`src/rtl/hazard_ctrl.sv`:
```
// Pipeline hazard controller: load-use interlock, EX-stage redirect, memory-wait
// stall with timeout, and a saturating stall counter. Synchronous active-low reset.
module hazard_ctrl #(
  parameter int CNT_W       = 16,
  parameter int MEM_TIMEOUT = 255
) (
  input  logic             clk,
  input  logic             rst,
  input  logic [4:0]       id_rs1_addr,
  input  logic [4:0]       id_rs2_addr,
  input  logic             id_uses_rs1,
  input  logic             id_uses_rs2,
  input  logic [4:0]       ex_rd_addr,
  input  logic             ex_is_load,
  input  logic             ex_wb_en,
  input  logic             ex_redirect,
  input  logic [31:0]      ex_redirect_pc,
  input  logic             mem_req,
  input  logic             mem_ack,
  output logic             pc_stall,
  output logic             if_id_stall,
  output logic             id_ex_stall,
  output logic             ex_mem_stall,
  output logic             if_id_flush,
  output logic             id_ex_flush,
  output logic             pc_sel,
  output logic [31:0]      pc_redirect,
  output logic             mem_err,
  output logic [CNT_W-1:0] stall_cnt,
  output logic [1:0]       state_o
);

  localparam int WAIT_W = (MEM_TIMEOUT < 2) ? 1 : $clog2(MEM_TIMEOUT + 1);
  localparam logic [WAIT_W-1:0] WAIT_LIMIT = WAIT_W'(MEM_TIMEOUT);

  localparam logic [1:0] ST_RUN      = 2'd0;
  localparam logic [1:0] ST_MEM_WAIT = 2'd1;
  localparam logic [1:0] ST_REDIR    = 2'd2;
  localparam logic [1:0] ST_ERR      = 2'd3;

  logic [1:0]        state, state_nxt;
  logic              pend, pend_nxt;
  logic [31:0]       pend_pc, pend_pc_nxt;
  logic [WAIT_W-1:0] wait_cnt, wait_cnt_nxt;
  logic              mem_err_nxt;

  logic              load_use;
  logic              mem_busy;

  // Raw control requests before flush-over-stall resolution.
  logic              pc_stall_raw;
  logic              if_id_stall_raw;
  logic              id_ex_stall_raw;
  logic              ex_mem_stall_raw;
  logic              if_id_flush_raw;
  logic              id_ex_flush_raw;
  logic              pc_sel_raw;
  logic [31:0]       pc_tgt_raw;

  assign load_use = ex_is_load && ex_wb_en && (ex_rd_addr != 5'd0) &&
                    ((id_uses_rs1 && (id_rs1_addr == ex_rd_addr)) ||
                     (id_uses_rs2 && (id_rs2_addr == ex_rd_addr)));

  assign mem_busy = mem_req && !mem_ack;

  // ---------------------------------------------------------------------------
  // Combinational stage control, valid in the same cycle as the inputs.
  // ---------------------------------------------------------------------------
  always_comb begin
    // NOTE: every output gets a default before the case so no latch is inferred.
    pc_stall_raw     = 1'b0;
    if_id_stall_raw  = 1'b0;
    id_ex_stall_raw  = 1'b0;
    ex_mem_stall_raw = 1'b0;
    if_id_flush_raw  = 1'b0;
    id_ex_flush_raw  = 1'b0;
    pc_sel_raw       = 1'b0;
    pc_tgt_raw       = 32'd0;

    if (!rst) begin
      // Fill the front of the pipe with bubbles while reset is held.
      if_id_flush_raw = 1'b1;
      id_ex_flush_raw = 1'b1;
    end else begin
      case (state)
        ST_RUN: begin
          if (mem_busy) begin
            pc_stall_raw     = 1'b1;
            if_id_stall_raw  = 1'b1;
            id_ex_stall_raw  = 1'b1;
            ex_mem_stall_raw = 1'b1;
          end else if (ex_redirect) begin
            pc_sel_raw      = 1'b1;
            pc_tgt_raw      = ex_redirect_pc;
            if_id_flush_raw = 1'b1;
            id_ex_flush_raw = 1'b1;
          end else if (load_use) begin
            pc_stall_raw    = 1'b1;
            if_id_stall_raw = 1'b1;
            id_ex_flush_raw = 1'b1;
          end
        end
        ST_MEM_WAIT: begin
          // On the ack cycle everything releases; any redirect is replayed from REDIR.
          if (!mem_ack) begin
            pc_stall_raw     = 1'b1;
            if_id_stall_raw  = 1'b1;
            id_ex_stall_raw  = 1'b1;
            ex_mem_stall_raw = 1'b1;
          end
        end
        ST_REDIR: begin
          pc_sel_raw      = 1'b1;
          pc_tgt_raw      = pend_pc;
          if_id_flush_raw = 1'b1;
          id_ex_flush_raw = 1'b1;
        end
        default: begin
          pc_stall_raw     = 1'b1;
          if_id_stall_raw  = 1'b1;
          id_ex_stall_raw  = 1'b1;
          ex_mem_stall_raw = 1'b1;
        end
      endcase
    end
  end

  // A bubble overrides a hold on the same stage register.
  assign pc_stall     = pc_stall_raw;
  assign if_id_stall  = if_id_stall_raw & ~if_id_flush_raw;
  assign id_ex_stall  = id_ex_stall_raw & ~id_ex_flush_raw;
  assign ex_mem_stall = ex_mem_stall_raw;
  assign if_id_flush  = if_id_flush_raw;
  assign id_ex_flush  = id_ex_flush_raw;
  assign pc_sel       = pc_sel_raw;
  assign pc_redirect  = pc_sel_raw ? pc_tgt_raw : 32'd0;

  assign state_o = state;

  // ---------------------------------------------------------------------------
  // Next-state logic.
  // ---------------------------------------------------------------------------
  always_comb begin
    state_nxt    = state;
    pend_nxt     = pend;
    pend_pc_nxt  = pend_pc;
    wait_cnt_nxt = wait_cnt;
    mem_err_nxt  = mem_err;

    case (state)
      ST_RUN: begin
        if (mem_busy) begin
          state_nxt    = ST_MEM_WAIT;
          wait_cnt_nxt = WAIT_W'(1);
          if (ex_redirect) begin
            pend_nxt    = 1'b1;
            pend_pc_nxt = ex_redirect_pc;
          end
        end
      end
      ST_MEM_WAIT: begin
        // The first redirect seen while waiting is the one that gets replayed.
        if (ex_redirect && !pend) begin
          pend_nxt    = 1'b1;
          pend_pc_nxt = ex_redirect_pc;
        end
        if (mem_ack) begin
          state_nxt    = (pend || ex_redirect) ? ST_REDIR : ST_RUN;
          wait_cnt_nxt = '0;
        end else if (wait_cnt == WAIT_LIMIT) begin
          state_nxt   = ST_ERR;
          mem_err_nxt = 1'b1;
        end else begin
          wait_cnt_nxt = wait_cnt + WAIT_W'(1);
        end
      end
      ST_REDIR: begin
        state_nxt = ST_RUN;
        pend_nxt  = 1'b0;
      end
      default: begin
        state_nxt = ST_ERR;
      end
    endcase
  end

  // ---------------------------------------------------------------------------
  // State registers.
  // ---------------------------------------------------------------------------
  always_ff @(posedge clk) begin
    // NOTE: sequential state uses non-blocking assignments so every register
    // samples the pre-edge values regardless of statement order.
    if (!rst) begin
      state     <= ST_RUN;
      pend      <= 1'b0;
      pend_pc   <= 32'd0;
      wait_cnt  <= '0;
      mem_err   <= 1'b0;
      stall_cnt <= '0;
    end else begin
      state    <= state_nxt;
      pend     <= pend_nxt;
      pend_pc  <= pend_pc_nxt;
      wait_cnt <= wait_cnt_nxt;
      mem_err  <= mem_err_nxt;
      if (pc_stall && (stall_cnt != {CNT_W{1'b1}}))
        stall_cnt <= stall_cnt + CNT_W'(1);
    end
  end

endmodule

```
`config.mk`:
```
export PLATFORM = asap7
export DESIGN_NAME = hazard_ctrl
export DESIGN_NICKNAME = d
export VERILOG_FILES = /design/src/rtl/hazard_ctrl.sv
export SDC_FILE = /design/constraint.sdc
export NUM_CORES = 1
export LEC_CHECK = 0
export BUFFER_PORTS_ARGS = -buffer_cell BUFx2_ASAP7_75t_R
export CORE_MARGIN = 0.5
export CORE_UTILIZATION = 50
export CORNER = BC
export CTS_CLUSTER_SIZE = 30
export DETAILED_ROUTE_END_ITERATION = 7
export GPL_ROUTABILITY_DRIVEN = 0
export PLACE_DENSITY_LB_ADDON = 0.3
export SLEW_MARGIN = 25
export SYNTH_ARGS = -nofsm -noshare
export SYNTH_HDL_FRONTEND = slang
export SYNTH_SLANG_ARGS = --single-unit
```
`constraint.sdc`:
```
# times in ps, capacitances in fF
create_clock -name clk -period 400 [get_ports clk]
set_clock_uncertainty 15 [all_clocks]
set_input_delay 80 -clock clk [delete_from_list [all_inputs] [get_ports clk]]
set_output_delay 80 -clock clk [all_outputs]
set_load 2 [all_outputs]
```
`asap7_excerpts/config.mk`:
```
# Some lines of asap7/config.mk
# A value set with ?= is a default, which the design's own settings replace.
export DONT_USE_CELLS          = *x1p*_ASAP7* *xp*_ASAP7*
export DONT_USE_CELLS          += SDF* ICG*
export MIN_ROUTING_LAYER       ?= M2
export MIN_CLK_ROUTING_LAYER   ?= M4
export MAX_ROUTING_LAYER       ?= M7
```
`asap7_excerpts/tech.lef`:
```
# Some lines of asap7/lef/asap7_tech_1x_201209.lef
LAYER M2
  TYPE ROUTING ;
  DIRECTION HORIZONTAL ;
  WIDTH 0.018 ;
  PITCH 0.045 0.036 ;
END M2
LAYER M3
  TYPE ROUTING ;
  DIRECTION VERTICAL ;
  PITCH 0.036 ;
  WIDTH 0.018 ;
END M3
LAYER M4
  TYPE ROUTING ;
  DIRECTION HORIZONTAL ;
  PITCH 0.048 ;
  WIDTH 0.024 ;
END M4
LAYER M5
  TYPE ROUTING ;
  DIRECTION VERTICAL ;
  PITCH 0.048 ;
  WIDTH 0.024 ;
END M5
LAYER M6
  TYPE ROUTING ;
  DIRECTION HORIZONTAL ;
  PITCH 0.064 ;
  WIDTH 0.032 ;
END M6
LAYER M7
  TYPE ROUTING ;
  DIRECTION VERTICAL ;
  PITCH 0.064 ;
  WIDTH 0.032 ;
  TYPE ROUTING ;
  DIRECTION VERTICAL ;
END M7
# Some lines of asap7/lef/asap7sc7p5t_28_R_1x_220121a.lef
SITE asap7sc7p5t
  CLASS CORE ;
  SIZE 0.054 BY 0.270 ;
END asap7sc7p5t
```
`asap7_excerpts/setRC.tcl`:
```
# Some lines of asap7/setRC.tcl
# Resistance in kohm and capacitance in fF, per um of wire. Final timing uses extracted values instead.
set_layer_rc -layer M2 -resistance 4.62311E-02 -capacitance 1.84542E-01
set_layer_rc -layer M3 -resistance 3.63251E-02 -capacitance 1.53955E-01
set_layer_rc -layer M4 -resistance 2.03083E-02 -capacitance 1.89434E-01
set_layer_rc -layer M5 -resistance 1.93005E-02 -capacitance 1.71593E-01
set_layer_rc -layer M6 -resistance 1.18619E-02 -capacitance 1.76146E-01
set_layer_rc -layer M7 -resistance 1.25311E-02 -capacitance 1.47030E-01
set_wire_rc -signal -resistance 3.23151E-02 -capacitance 1.73323E-01
set_wire_rc -clock -resistance 5.13971E-02 -capacitance 1.44549E-01
```
`asap7_excerpts/cells.lib`:
```
/* Excerpt of the cell library that the flow read, with its values unchanged. It holds, for a
   selection of cell families, the type with the most total area after synthesis of the first run.
   Some cells of the worst setup path after layout of the first run are included. Delay tables are
   given for some arcs of that path, cut to the rows and columns near its slews and loads. Units and
   nominal conditions, the same in each file, are given once. Other cells, attributes and tables are
   omitted. */
/* asap7/lib/NLDM/asap7sc7p5t_AO_RVT_FF_nldm_211120.lib.gz */
library (asap7sc7p5t_AO_RVT_FF_nldm_211120) {
  delay_model : table_lookup;
  capacitive_load_unit (1,ff);
  leakage_power_unit : "1pW";
  time_unit : "1ps";
  voltage_unit : "1V";
  nom_temperature : 0;
  nom_voltage : 0.77;
  operating_conditions (PVT_0P77V_0C) {
    process : 1;
    temperature : 0;
    voltage : 0.77;
  }
  cell (AO32x1_ASAP7_75t_R) {
    area : 0.11664;
    leakage_power () {
      value : 81.0493;
    }
    pin (Y) {
      direction : output;
      function : "(A1 * A2 * A3) + (B1 * B2)";
    }
    pin (A1) {
      direction : input;
      capacitance : 0.555933;
    }
    pin (A2) {
      direction : input;
      capacitance : 0.469737;
    }
    pin (A3) {
      direction : input;
      capacitance : 0.517448;
    }
    pin (B1) {
      direction : input;
      capacitance : 0.485909;
    }
    pin (B2) {
      direction : input;
      capacitance : 0.443089;
    }
  }
}
/* asap7/lib/NLDM/asap7sc7p5t_INVBUF_RVT_FF_nldm_220122.lib.gz */
library (asap7sc7p5t_INVBUF_RVT_FF_nldm_211120) {
  lu_table_template (delay_template_7x7_x1) {
    variable_1 : input_net_transition;
    variable_2 : total_output_net_capacitance;
  }
  cell (BUFx2_ASAP7_75t_R) {
    area : 0.0729;
    pin (Y) {
      direction : output;
      function : "A";
      timing () {
        related_pin : "A";
        timing_sense : positive_unate;
        timing_type : combinational;
        cell_fall (delay_template_7x7_x1) {
          index_1 ("5, 10");
          index_2 ("1.44, 2.88");
          values ( \
            "13.3951, 15.6055", \
            "15.033, 17.2451" \
          );
        }
      }
    }
    pin (A) {
      direction : input;
      capacitance : 0.577042;
    }
  }
}
/* asap7/lib/NLDM/asap7sc7p5t_OA_RVT_FF_nldm_211120.lib.gz */
library (asap7sc7p5t_OA_RVT_FF_nldm_211120) {
  cell (OA211x2_ASAP7_75t_R) {
    area : 0.11664;
    leakage_power () {
      value : 109.87;
    }
    pin (Y) {
      direction : output;
      function : "(A1 * B * C) + (A2 * B * C)";
    }
    pin (A1) {
      direction : input;
      capacitance : 0.541166;
    }
    pin (A2) {
      direction : input;
      capacitance : 0.570419;
    }
    pin (B) {
      direction : input;
      capacitance : 0.437017;
    }
    pin (C) {
      direction : input;
      capacitance : 0.447261;
    }
  }
}
/* asap7/lib/NLDM/asap7sc7p5t_SIMPLE_RVT_FF_nldm_211120.lib.gz */
library (asap7sc7p5t_SIMPLE_RVT_FF_nldm_250407) {
  lu_table_template (delay_template_7x7) {
    variable_1 : input_net_transition;
    variable_2 : total_output_net_capacitance;
  }
  cell (AND2x2_ASAP7_75t_R) {
    area : 0.08748;
    pin (Y) {
      direction : output;
      function : "(A * B)";
      timing () {
        related_pin : "B";
        timing_sense : positive_unate;
        timing_type : combinational;
        cell_fall (delay_template_7x7) {
          index_1 ("10, 20");
          index_2 ("1.44, 2.88, 5.76");
          values ( \
            "15.5715, 17.8149, 21.6388", \
            "18.7696, 20.9977, 24.8384" \
          );
        }
      }
    }
    pin (A) {
      direction : input;
      capacitance : 0.565527;
    }
    pin (B) {
      direction : input;
      capacitance : 0.577011;
    }
  }
  cell (NAND2x1_ASAP7_75t_R) {
    area : 0.08748;
    cell_leakage_power : 73.0228;
    leakage_power () {
      value : 73.0228;
    }
    pin (Y) {
      direction : output;
      function : "(!A) + (!B)";
    }
    pin (A) {
      direction : input;
      capacitance : 1.07898;
    }
    pin (B) {
      direction : input;
      capacitance : 1.08055;
    }
  }
  cell (NOR2x1_ASAP7_75t_R) {
    area : 0.08748;
    pin (Y) {
      direction : output;
      function : "(!A * !B)";
      timing () {
        related_pin : "A";
        timing_sense : negative_unate;
        timing_type : combinational;
        cell_fall (delay_template_7x7) {
          index_1 ("20, 40");
          index_2 ("11.52, 23.04");
          values ( \
            "37.1277, 63.8568", \
            "43.6113, 70.3589" \
          );
        }
      }
    }
    pin (A) {
      direction : input;
      capacitance : 1.08944;
    }
    pin (B) {
      direction : input;
      capacitance : 1.10419;
    }
  }
}
/* asap7/lib/NLDM/asap7sc7p5t_SEQ_RVT_FF_nldm_220123.lib */
library (asap7sc7p5t_SEQ_RVT_FF_nldm_220123) {
  lu_table_template (delay_template_7x7) {
    variable_1 : input_net_transition;
    variable_2 : total_output_net_capacitance;
  }
  cell (DFFHQNx1_ASAP7_75t_R) {
    area : 0.2916;
    leakage_power () {
      value : 150.698;
    }
    pin (QN) {
      direction : output;
      function : "IQN";
      timing () {
        related_pin : "CLK";
        timing_sense : non_unate;
        timing_type : rising_edge;
        cell_fall (delay_template_7x7) {
          index_1 ("10, 20, 40");
          index_2 ("2.88, 5.76, 11.52");
          values ( \
            "43.095, 51.954, 66.7169", \
            "45.8049, 54.6668, 69.46", \
            "49.7248, 58.5865, 73.3693" \
          );
        }
      }
    }
    pin (CLK) {
      direction : input;
      capacitance : 0.52201;
    }
    pin (D) {
      direction : input;
      capacitance : 0.62135;
    }
    ff (IQN,IQNN) {
      clocked_on : "CLK";
      next_state : "!D";
    }
  }
}
```
* Use of the excerpt's cells after synthesis of the first run
** Cells by type
- DFFHQNx1 :: number 60, area 17.496 µm²
- OA211x2 :: number 37, area 4.316 µm²
- NAND2x1 :: number 46, area 4.024 µm²
- AO32x1 :: number 32, area 3.732 µm²
- AND2x2 :: number 40, area 3.499 µm²
- BUFx2 :: number 31, area 2.260 µm²
- NOR2x1 :: number 9, area 0.787 µm²
- other types (25) :: number 189, area 16.257 µm²
- total :: number 444, area 52.371 µm²

* Slew, load and delay along the final worst setup path of the first run
Extracted parasitics: loads include the wires, and delays are computed at the effective capacitance, not at the whole load.
** Launch
- Kind :: register -> output
- Clock arrival at the launching flip-flop :: 43.9 ps
** Arc by arc
- DFFHQNx1 :: pins CLK to QN, edge in and out rise to fall, wire delay to the input 0.0 ps, input slew 22.4 ps, fanout 11, load capacitance 9.64 fF, cell delay 63.8 ps, arrival at the output 107.7 ps
- NAND2x1 :: pins A to Y, edge in and out fall to rise, wire delay to the input 2.0 ps, input slew 61.1 ps, fanout 4, load capacitance 3.94 fF, cell delay 33.1 ps, arrival at the output 142.8 ps
- NOR2x1 :: pins A to Y, edge in and out rise to fall, wire delay to the input 0.3 ps, input slew 39.9 ps, fanout 31, load capacitance 20.17 fF, cell delay 59.5 ps, arrival at the output 202.6 ps
- AO32x1 :: pins B1 to Y, edge in and out fall to fall, wire delay to the input 8.6 ps, input slew 117.8 ps, fanout 1, load capacitance 0.84 fF, cell delay 43.7 ps, arrival at the output 254.9 ps
- AND2x2 :: pins B to Y, edge in and out fall to fall, wire delay to the input 0.1 ps, input slew 11.5 ps, fanout 1, load capacitance 0.67 fF, cell delay 14.8 ps, arrival at the output 269.9 ps
- BUFx2 :: pins A to Y, edge in and out fall to fall, wire delay to the input 0.1 ps, input slew 7.4 ps, fanout 1, load capacitance 2.26 fF, cell delay 15.3 ps, arrival at the output 285.2 ps
** End of the path
- Arrival :: 285.5 ps
- Required time :: 305.0 ps
- Path slack :: 19.5 ps

==> results.py, run 1 <==
metrics = {
    "run_status": {
        "status": "finished, final reports clean",
    },
    "clock_network": {
        "clock_latency_ps": 46,
        "clock_sinks": 60,
        "ctsHoldBuffers": 0,
        "cts_resized": 0,
        "tritoncts": "built",
        "numCtsBuffers": 9,
        "htreeDepth": 3,
        "cts_setup_buffers": 0,
        "clk_pin_slew_ps": 25,
        "clock-root-buffer": "BUFx2",
        "clk_path_buf_depth": 2,
    },
    "layout": {
        "final_layout_size_suffix_gt1_share_pct": 45.6,
        "nNetsFinal": 593,
        "fin_cells": 616,
        "area_growth_pct": 19.0,
        "fillCellCount": 579,
        "antenna_cells": 0,
    },
    "synthesis": {
        "synth.most_common_cell": "INVx1",
        "yosysSeqAreaShare_pct": 33.4,
        "synthFlopType": "DFFHQNx1",
        "async_reset_ff_share_pct": 0,
        "synth_cell_types": 32,
        "avgSynthCellArea_um2": 0.118,
        "synthTopCellsByArea": "DFFHQNx1, OA211x2, NAND2x1",
        "synth_common_cells": "INVx1, DFFHQNx1, NAND2x1",
        "synth_top_area_share_pct": 33.4,
        "yosys.area.top_type": "DFFHQNx1",
        "yosysWarningCount": 1,
        "syn_area_um2": 52.4,
        "syn-num-nets": 500,
        "synth_cells": 444,
        "synth-seq-cells": 60,
    },
    "die": {
        "dieArea_um2": 126,
        "num_io_pins": 114,
        "fp-row-count": 37,
        "die_y_um": 11.2,
        "start_util_pct": 51.6,
        "dieWidth_um": 11.2,
        "core_um2": 101,
    },
    "sta": {
        "fin_crit_ps": 380,
        "tightest_slew_ps": 131,
        "tns_ps": 0,
        "relSlewSlack_pct": 59.1,
        "drv_slew": 0,
        "max_freq_mhz": 2630,
        "finalHoldViolations": 0,
        "rsz0062_at_grt": "false",
        "setup_viol": 0,
        "fin_crit_sh_pct": 95.1,
    },
    "global_routing": {
        "grt_pass1_vias": 4095,
        "grt.total_usage_pct": 10.2,
        "grt_pass1_wl_mm": 1.71,
        "grt_overflow": 0,
        "grt_max_degree": 45,
    },
    "pwr": {
        "peakVddDrop_uv": 2760,
        "p_per_area_nw_per_um2": 8890,
        "power_leakage_nw": 39.5,
    },
    "placed_design": {
        "place.port_buffers": 113,
        "dp_hpwl_um": 765,
        "place_inst": 600,
    },
    "worst_setup_path": {
        "critPathRequiredTime_ps": 305,
        "crit_chain": "NAND2x1 > NOR2x1 > AO32x1 > AND2x2 > BUFx2",
        "crit_slowest_cell": "DFFHQNx1",
        "slowest_delay_ps": 64,
        "critPathCaptureType": "output pin",
        "worstSetupPathType": "flop to output pin",
        "cp.arrival_ps": 285,
        "cp-start-kind": "flop",
        "path_buf_inv": 1,
        "critPathMaxFanout": 31,
        "path_delay_family": "simple AND/OR/NAND/NOR gates",
    },
    "route": {
        "wl_per_cell_um": 1.68,
        "drtAntennaViolNets": 0,
        "vias_per_cell": 6.98,
        "drt_first_pass_iters": 4,
        "routed_wl_mm": 1.04,
        "drt_iter0_markers": 153,
        "drc": 0,
        "vias": 4297,
    },
    "flow_run": {
        "cap_violations": 0,
    },
    "worst_hold_path": {
        "holdCritPathClass": "flop to flop",
    },
}
-- layout by cell type, fill, tap and decap left out, drive strengths merged, types with 4 or more instances in the layout --
master  count
BUF       135
INV        68
DFFHQN     60
NAND2      46
AND2       41
OA211      37
AO32       32
AO21       22
AND3       19
OR3        16
XNOR2      12
NOR2        9
OA21        9
AOI21       6
OR4         6
AND5        6
AND4        4
OR5         4
-- worst reg2reg max path: stages (launching register included) --
cell and delay, ps:
DFFHQNx1 42, BUFx3 31, AND4x1 31, INVx1 6
OA33x2 38, INVx2 39, AND5x1 40, AO21x1 13
-- per-stage QoR --
step	instance area (um^2)	utilization [%]	total power, mW	setup WS [ps]	hold WS [ps]
floorplan	52.4	-	0.339	80.4	29.6
global placement	60.4	59.5	0.362	46.9	32.1
detailed placement	60.4	59.5	0.364	41.8	31.6
CTS	62.3	61.4	0.555	23.3	32.6
global route	62.3	61.4	0.568	8.69	34.2
finish	62.3	61.4	0.554	19.5	32.7
-- cell families after synthesis --
family / after synthesis / share of synthesized area (%)
xor+xnor: 12 / 3.67
flops: 60 / 33.4
simple gates: 155 / 27.2
buf+inv: 105 / 11.5
compound gates: 112 / 24.2
-- path summary, 6_finish.rpt --
path               from             end  slack, ps  cells after the start
max          state_o[1]  pc_redirect[8]         20                      5
min             mem_err         mem_err         33                      2
max reg2reg  state_o[0]    stall_cnt[8]        139                      7
min reg2reg     mem_err         mem_err         33                      2
-- state kept, by name (all words and copies together), names as in the netlist --
register,flops
mem_err,1
stall_cnt,16
wait_cnt,8
pend_pc,32
state_o,2
pend,1
-- routing by layer --
metal / part of all wire (%) / global-route usage [%] / up-vias / wire (um)
M2: 38 / 22.8 / 2234 / 395
M1: - / - / 1727 / -
M6: 0 / 0 / 0 / 0
M7: 0 / 0 / - / 0
M3: 49 / 20.5 / 250 / 506
M4: 7.4 / 2.36 / 86 / 77
M5: 5.5 / 3.91 / 0 / 57
-- power breakdown --
part / leakage [nW] / switching (mW) / internal, mW
Combinational: 28.1 / 0.0525 / 0.0550
Clock: 1.57 / 0.0858 / 0.113
Sequential: 9.82 / 0.00809 / 0.239
Total: 39.5 / 0.146 / 0.407
-- cell type report --
class                   instances  area (um^2)  area share (%)
clock buffers                  15         1.87            3.00
repair buffers                120         8.91            14.3
well taps                      74         2.16            3.46
flip-flops and latches         60         17.5            28.1
multi-input cells             279         28.8            46.3
clock inverters                 1       0.0729           0.117
inverters                      67         2.96            4.75
Note: power is estimated with default switching activity, not from simulation.
==> run 2: changes to the inputs <==
--- a/config.mk
+++ b/config.mk
@@ -6,6 +6,7 @@
 export NUM_CORES = 1
 export LEC_CHECK = 0
 export BUFFER_PORTS_ARGS = -buffer_cell BUFx2_ASAP7_75t_R
+export CORE_ASPECT_RATIO = 0.6
 export CORE_MARGIN = 0.5
 export CORE_UTILIZATION = 50
 export CORNER = BC
==> constraint.sdc (replaced) <==
# times in ps, capacitances in fF
create_clock -name clk -period 420 [get_ports clk]
set_clock_uncertainty 15 [all_clocks]
set_input_delay 84 -clock clk [delete_from_list [all_inputs] [get_ports clk]]
set_output_delay 84 -clock clk [all_outputs]
set_load 2 [all_outputs]
==> run 2 against run 1 <==
Global-route usage rose by 0.54 points. Combinational power fell by 5%. Final cell count fell by 3.1%. Clock-buffer cell count fell by 1. Register-to-register slack improved by 16 ps. Via count rose by 2.2%. Sequential share of layout area rose by 0.15 points. Flip-flop and latch count did not move. Hold slack got worse by 0.61 ps. Critical path type unchanged. Largest cell class unchanged.
==> results.py, run 2 (synthesis results as in run 1) <==
metrics = {
    "die": {
        "core_um2": 103,
        "num_io_pins": 114,
        "dieWidth_um": 14.2,
        "die_y_um": 8.93,
        "fp-row-count": 29,
        "dieArea_um2": 127,
        "start_util_pct": 51.0,
    },
    "layout": {
        "fillCellCount": 509,
        "largest_reg_flops": 32,
        "nNetsFinal": 591,
        "fin_util_pct": 60.3,
        "final_layout_size_suffix_gt1_share_pct": 45.3,
        "mostFrequentLayoutCells": "BUFx2, INVx1, DFFHQNx1, NAND2x1, AND2x2",
        "top_register": "pend_pc",
        "area_growth_pct": 18.3,
        "fin_cells": 597,
        "antenna_cells": 0,
        "reg.largest.list": "pend_pc (32), stall_cnt (16), wait_cnt (8)",
        "final_common_cell": "BUFx2",
    },
    "sta": {
        "fin_crit_sh_pct": 90.3,
        "tightest_slew_ps": 189,
        "max_freq_mhz": 2640,
        "worst_slack_ps": 40.7,
        "drv_slew": 0,
        "relSlewSlack_pct": 41.0,
        "rsz0062_at_grt": "false",
        "fin_crit_ps": 379,
        "tns_ps": 0,
        "finalHoldViolations": 0,
        "setup_viol": 0,
    },
    "route": {
        "routed_wl_mm": 1.08,
        "drt_iter0_markers": 173,
        "wl_m2_um": 442,
        "top_layer_used": "M5",
        "drc": 0,
        "vias_per_cell": 7.35,
        "drtAntennaViolNets": 0,
        "wl_per_cell_um": 1.80,
        "wl_m4_um": 135,
        "dr_wl_m3_um": 457,
        "vias": 4390,
        "drt_first_pass_iters": 4,
    },
    "global_routing": {
        "grt_overflow": 0,
        "grt_pass1_wl_mm": 1.75,
        "grt_pass1_vias": 3894,
        "grt_max_degree": 80,
        "grt.total_usage_pct": 10.7,
    },
    "worst_setup_path": {
        "cp-start-kind": "flop",
        "cp-startpoint": "state_o[1]",
        "critPathCaptureType": "output pin",
        "rr_startpoint": "state_o[0]",
        "worstSetupPathType": "flop to output pin",
        "critPathRequiredTime_ps": 321,
        "critPathMaxFanout": 31,
        "timing.reg2reg.setup_slack_ps": 155,
        "cp.arrival_ps": 280,
    },
    "clock_network": {
        "clock_latency_ps": 45,
        "tritoncts": "built",
        "clk_pin_slew_ps": 15,
        "clock-root-buffer": "BUFx4",
        "numCtsBuffers": 9,
        "cts_resized": 0,
        "cts_setup_buffers": 0,
        "htreeDepth": 3,
        "clk_path_buf_depth": 2,
        "clock_sinks": 60,
        "ctsHoldBuffers": 0,
    },
    "pwr": {
        "peakVddDrop_uv": 2570,
        "total_power_mw": 0.556,
        "p_per_area_nw_per_um2": 8980,
        "power_leakage_nw": 39.7,
    },
    "placed_design": {
        "pre_cts_ws_ps": 53.7,
        "place_inst": 582,
        "dp_hpwl_um": 777,
        "place.port_buffers": 113,
    },
    "flow_run": {
        "cap_violations": 0,
    },
    "run_status": {
        "status": "finished, final reports clean",
    },
    "worst_hold_path": {
        "hold_start": "mem_err",
        "holdCritPathClass": "flop to flop",
    },
}
==> run 2: cell count changes in the layout (fill, tap and decap cells not counted) <==
cell    before  now
BUFx4        0    9
BUFx4f       2    1
BUFx12       2    3
BUFx2      123  113
BUFx3        6    4
==> run 2: cell type report <==
| type | count | area, um^2 | share of cell area, % |
|---|---|---|---|
| clock buffer | 14 | 2.17 | 3.51 |
| clock inverter | 1 | 0.0729 | 0.118 |
| inverter | 67 | 2.96 | 4.78 |
| multi-input combinational | 279 | 28.8 | 46.5 |
| sequential | 60 | 17.5 | 28.2 |
| tap | 58 | 1.69 | 2.73 |
| timing repair buffer | 118 | 8.73 | 14.1 |
==> run 2: per-layer routing <==
layer  GRT usage (%)  up-vias
M7                 0        -
M6                 0        0
M5              2.95        0
M4              4.88       80
M3              18.2      332
M2              26.6     2256
M1                 -     1722
==> run 2: per-stage QoR <==
stage / hold slack, ps / area (um^2)
detailed placement: 31.6 / 59.7
global placement: 31.2 / 59.7
global route: 33.0 / 62.0
CTS: 32.1 / 62.0
finish: 32.1 / 62.0
floorplan: 29.6 / 52.4
==> run 2: final timing paths <==
kind,end,cells after the start
worst min-delay path,mem_err,2
worst min register to register,mem_err,2
worst max-delay path,pc_redirect[28],5
worst max register to register,stall_cnt[11],7
==> run 2: worst max-delay path, cell delays in order (launching register included) <==
cell	delay, ps
DFFHQNx1	62
NAND2x1	31
NOR2x1	59
AO32x1	43
AND2x2	15
BUFx2	16
==> run 2: where the power goes <==
part | switching, mW | internal [mW] | leakage [nW]
clock | 0.0796 | 0.137 | 1.96
sequential | 0.00772 | 0.229 | 9.82
combinational | 0.0500 | 0.0526 | 27.9
==> run 3: changes to the inputs <==
--- a/config.mk
+++ b/config.mk
@@ -8,7 +8,7 @@
 export BUFFER_PORTS_ARGS = -buffer_cell BUFx2_ASAP7_75t_R
 export CORE_ASPECT_RATIO = 0.6
 export CORE_MARGIN = 0.5
-export CORE_UTILIZATION = 50
+export CORE_UTILIZATION = 29
 export CORNER = BC
 export CTS_CLUSTER_SIZE = 30
 export DETAILED_ROUTE_END_ITERATION = 7
==> run 3 against run 2 <==
Worst setup slack worse by 3.8 ps. Combinational power about the same. Cell area up 0.42%. Register-to-register slack worse by 2 ps. Sequential power about the same. First-iteration DRC count down 19%. Hold slack worse by 0.17 ps. Non-clock buffer count up 1. Die area up 65%. Clock-buffer cell count unchanged. Power down 4.4%. Fmax down 1.0%. Critical endpoint is now pc_redirect[15]. Largest cell class unchanged. Highest routed layer unchanged.
==> results.py, run 3 (synthesis results as in run 1) <==
metrics = {
    "run_status": {
        "status": "finished, final reports clean",
    },
    "sta": {
        "relSlewSlack_pct": 50.2,
        "setup_viol": 0,
        "fin_crit_ps": 383,
        "max_freq_mhz": 2610,
        "rsz0062_at_grt": "false",
        "tightest_slew_ps": 159,
        "finalHoldViolations": 0,
        "drv_slew": 0,
        "tns_ps": 0,
        "fin_crit_sh_pct": 91.2,
        "holdWs_ps": 32.0,
    },
    "worst_setup_path": {
        "critPathMaxFanout": 31,
        "slowest_delay_ps": 64,
        "reg2reg_depth": 7,
        "crit_slowest_cell": "DFFHQNx1",
        "crit_chain": "NAND2x1 > NOR2x1 > AO32x1 > AND2x2 > BUFx2",
        "cp-startpoint": "state_o[1]",
        "critPathCapture": "pc_redirect[15]",
        "critPathRequiredTime_ps": 321,
        "timing.reg2reg.setup_slack_ps": 153,
        "cp.arrival_ps": 284,
        "cp-start-kind": "flop",
        "rr_startpoint": "state_o[0]",
        "reg2reg_to": "stall_cnt[8]",
        "worstSetupPathType": "flop to output pin",
        "critPathCaptureType": "output pin",
    },
    "route": {
        "drt_iter0_markers": 140,
        "routed_wl_mm": 1.16,
        "drtAntennaViolNets": 0,
        "vias_per_cell": 6.93,
        "drt_first_pass_iters": 3,
        "vias": 4273,
        "drc": 0,
        "wl_per_cell_um": 1.87,
    },
    "clock_network": {
        "tritoncts": "built",
        "clock_sinks": 60,
        "htreeDepth": 3,
        "ctsHoldBuffers": 0,
        "clock_latency_ps": 46,
        "cts_setup_buffers": 0,
        "cts_resized": 0,
        "clk_path_buf_depth": 2,
        "clk_pin_slew_ps": 16,
        "numCtsBuffers": 9,
        "clock-root-buffer": "BUFx4",
    },
    "placed_design": {
        "place.port_buffers": 113,
        "dp_hpwl_um": 833,
    },
    "global_routing": {
        "grt.total_usage_pct": 6.78,
        "grt_pass1_wl_mm": 1.87,
        "grt_max_degree": 82,
        "grt_overflow": 0,
        "grt_pass1_vias": 3925,
    },
    "pwr": {
        "peakVddDrop_uv": 1990,
        "p_per_area_nw_per_um2": 8540,
        "power_leakage_nw": 39.3,
    },
    "die": {
        "dieWidth_um": 18.3,
        "num_io_pins": 114,
        "start_util_pct": 29.5,
        "core_um2": 177,
        "die_y_um": 11.4,
        "dieArea_um2": 209,
        "fp-row-count": 38,
    },
    "layout": {
        "largest_reg_flops": 32,
        "final_layout_size_suffix_gt1_share_pct": 45.5,
        "nNetsFinal": 592,
        "antenna_cells": 0,
        "area_growth_pct": 18.8,
        "mostFrequentLayoutCells": "BUFx2, INVx1, DFFHQNx1, NAND2x1, AND2x2",
        "top_register": "pend_pc",
        "reg.largest.list": "pend_pc (32), stall_cnt (16), wait_cnt (8)",
        "final_common_cell": "BUFx2",
    },
    "flow_run": {
        "cap_violations": 0,
    },
    "worst_hold_path": {
        "holdCritPathClass": "flop to flop",
    },
}
-- run 3: cell count changes in the layout (fill, tap and decap cells not counted) --
cell and delta:
BUFx2 +1, INVx3 +1, BUFx24 -1, BUFx6f -1, BUFx3 +2
-- run 3: power by group --
group / internal (mW) / switching (mW)
logic: 0.0523 / 0.0502
registers: 0.229 / 0.00776
clock network: 0.110 / 0.0824
total: 0.391 / 0.140
-- run 3: worst min path at each step --
stage / slack [ps] / from / cells past startpoint / to
2_1_floorplan: 30 / mem_err / 2 / mem_err
3_3_place_gp: 32 / mem_err / 2 / mem_err
3_5_place_dp: 31 / mem_err / 2 / mem_err
4_1_cts: 32 / mem_err / 2 / mem_err
5_1_grt: 33 / mem_err / 2 / mem_err
6_report: 32 / mem_err / 2 / mem_err
-- run 3: per-stage QoR --
step / utilization [%] / setup WS [ps] / total power [mW] / instances / area, um^2
global route: 35.1 / 21.8 / 0.548 / 617 / 62.2
global placement: 34.0 / 55.9 / 0.346 / 601 / 60.3
floorplan: - / 92.4 / 0.323 / 444 / 52.4
detailed placement: 34.0 / 50.3 / 0.347 / 601 / 60.3
CTS: 35.1 / 36.7 / 0.535 / 617 / 62.2
finish: 35.1 / 36.9 / 0.532 / 617 / 62.2
-- run 3: final cells by class --
cell class	count	area, um^2
Timing Repair Buffer	119	8.76
Fill cell	856	115
Clock inverter	2	0.146
Tap cell	76	2.22
Multi-Input combinational cell	279	28.8
Inverter	67	2.96
Clock buffer	14	1.81
Sequential cell	60	17.5
-- run 3: critical path: cells and delay by family (launching register included) --
kind,cells,cell delay [ps]
and+or+nand+nor,3,108
AOI/OAI and AO/OA,1,43
DFF,1,64
buffers and inverters,1,16
-- run 3: per-layer routing --
layer,track usage [%],vias to the layer above,wire (um)
M7,0,-,0
M6,0,0,0
M5,2.15,0,38
M4,3.41,66,127
M3,11.1,269,472
M2,17.0,2213,517
M1,-,1725,-
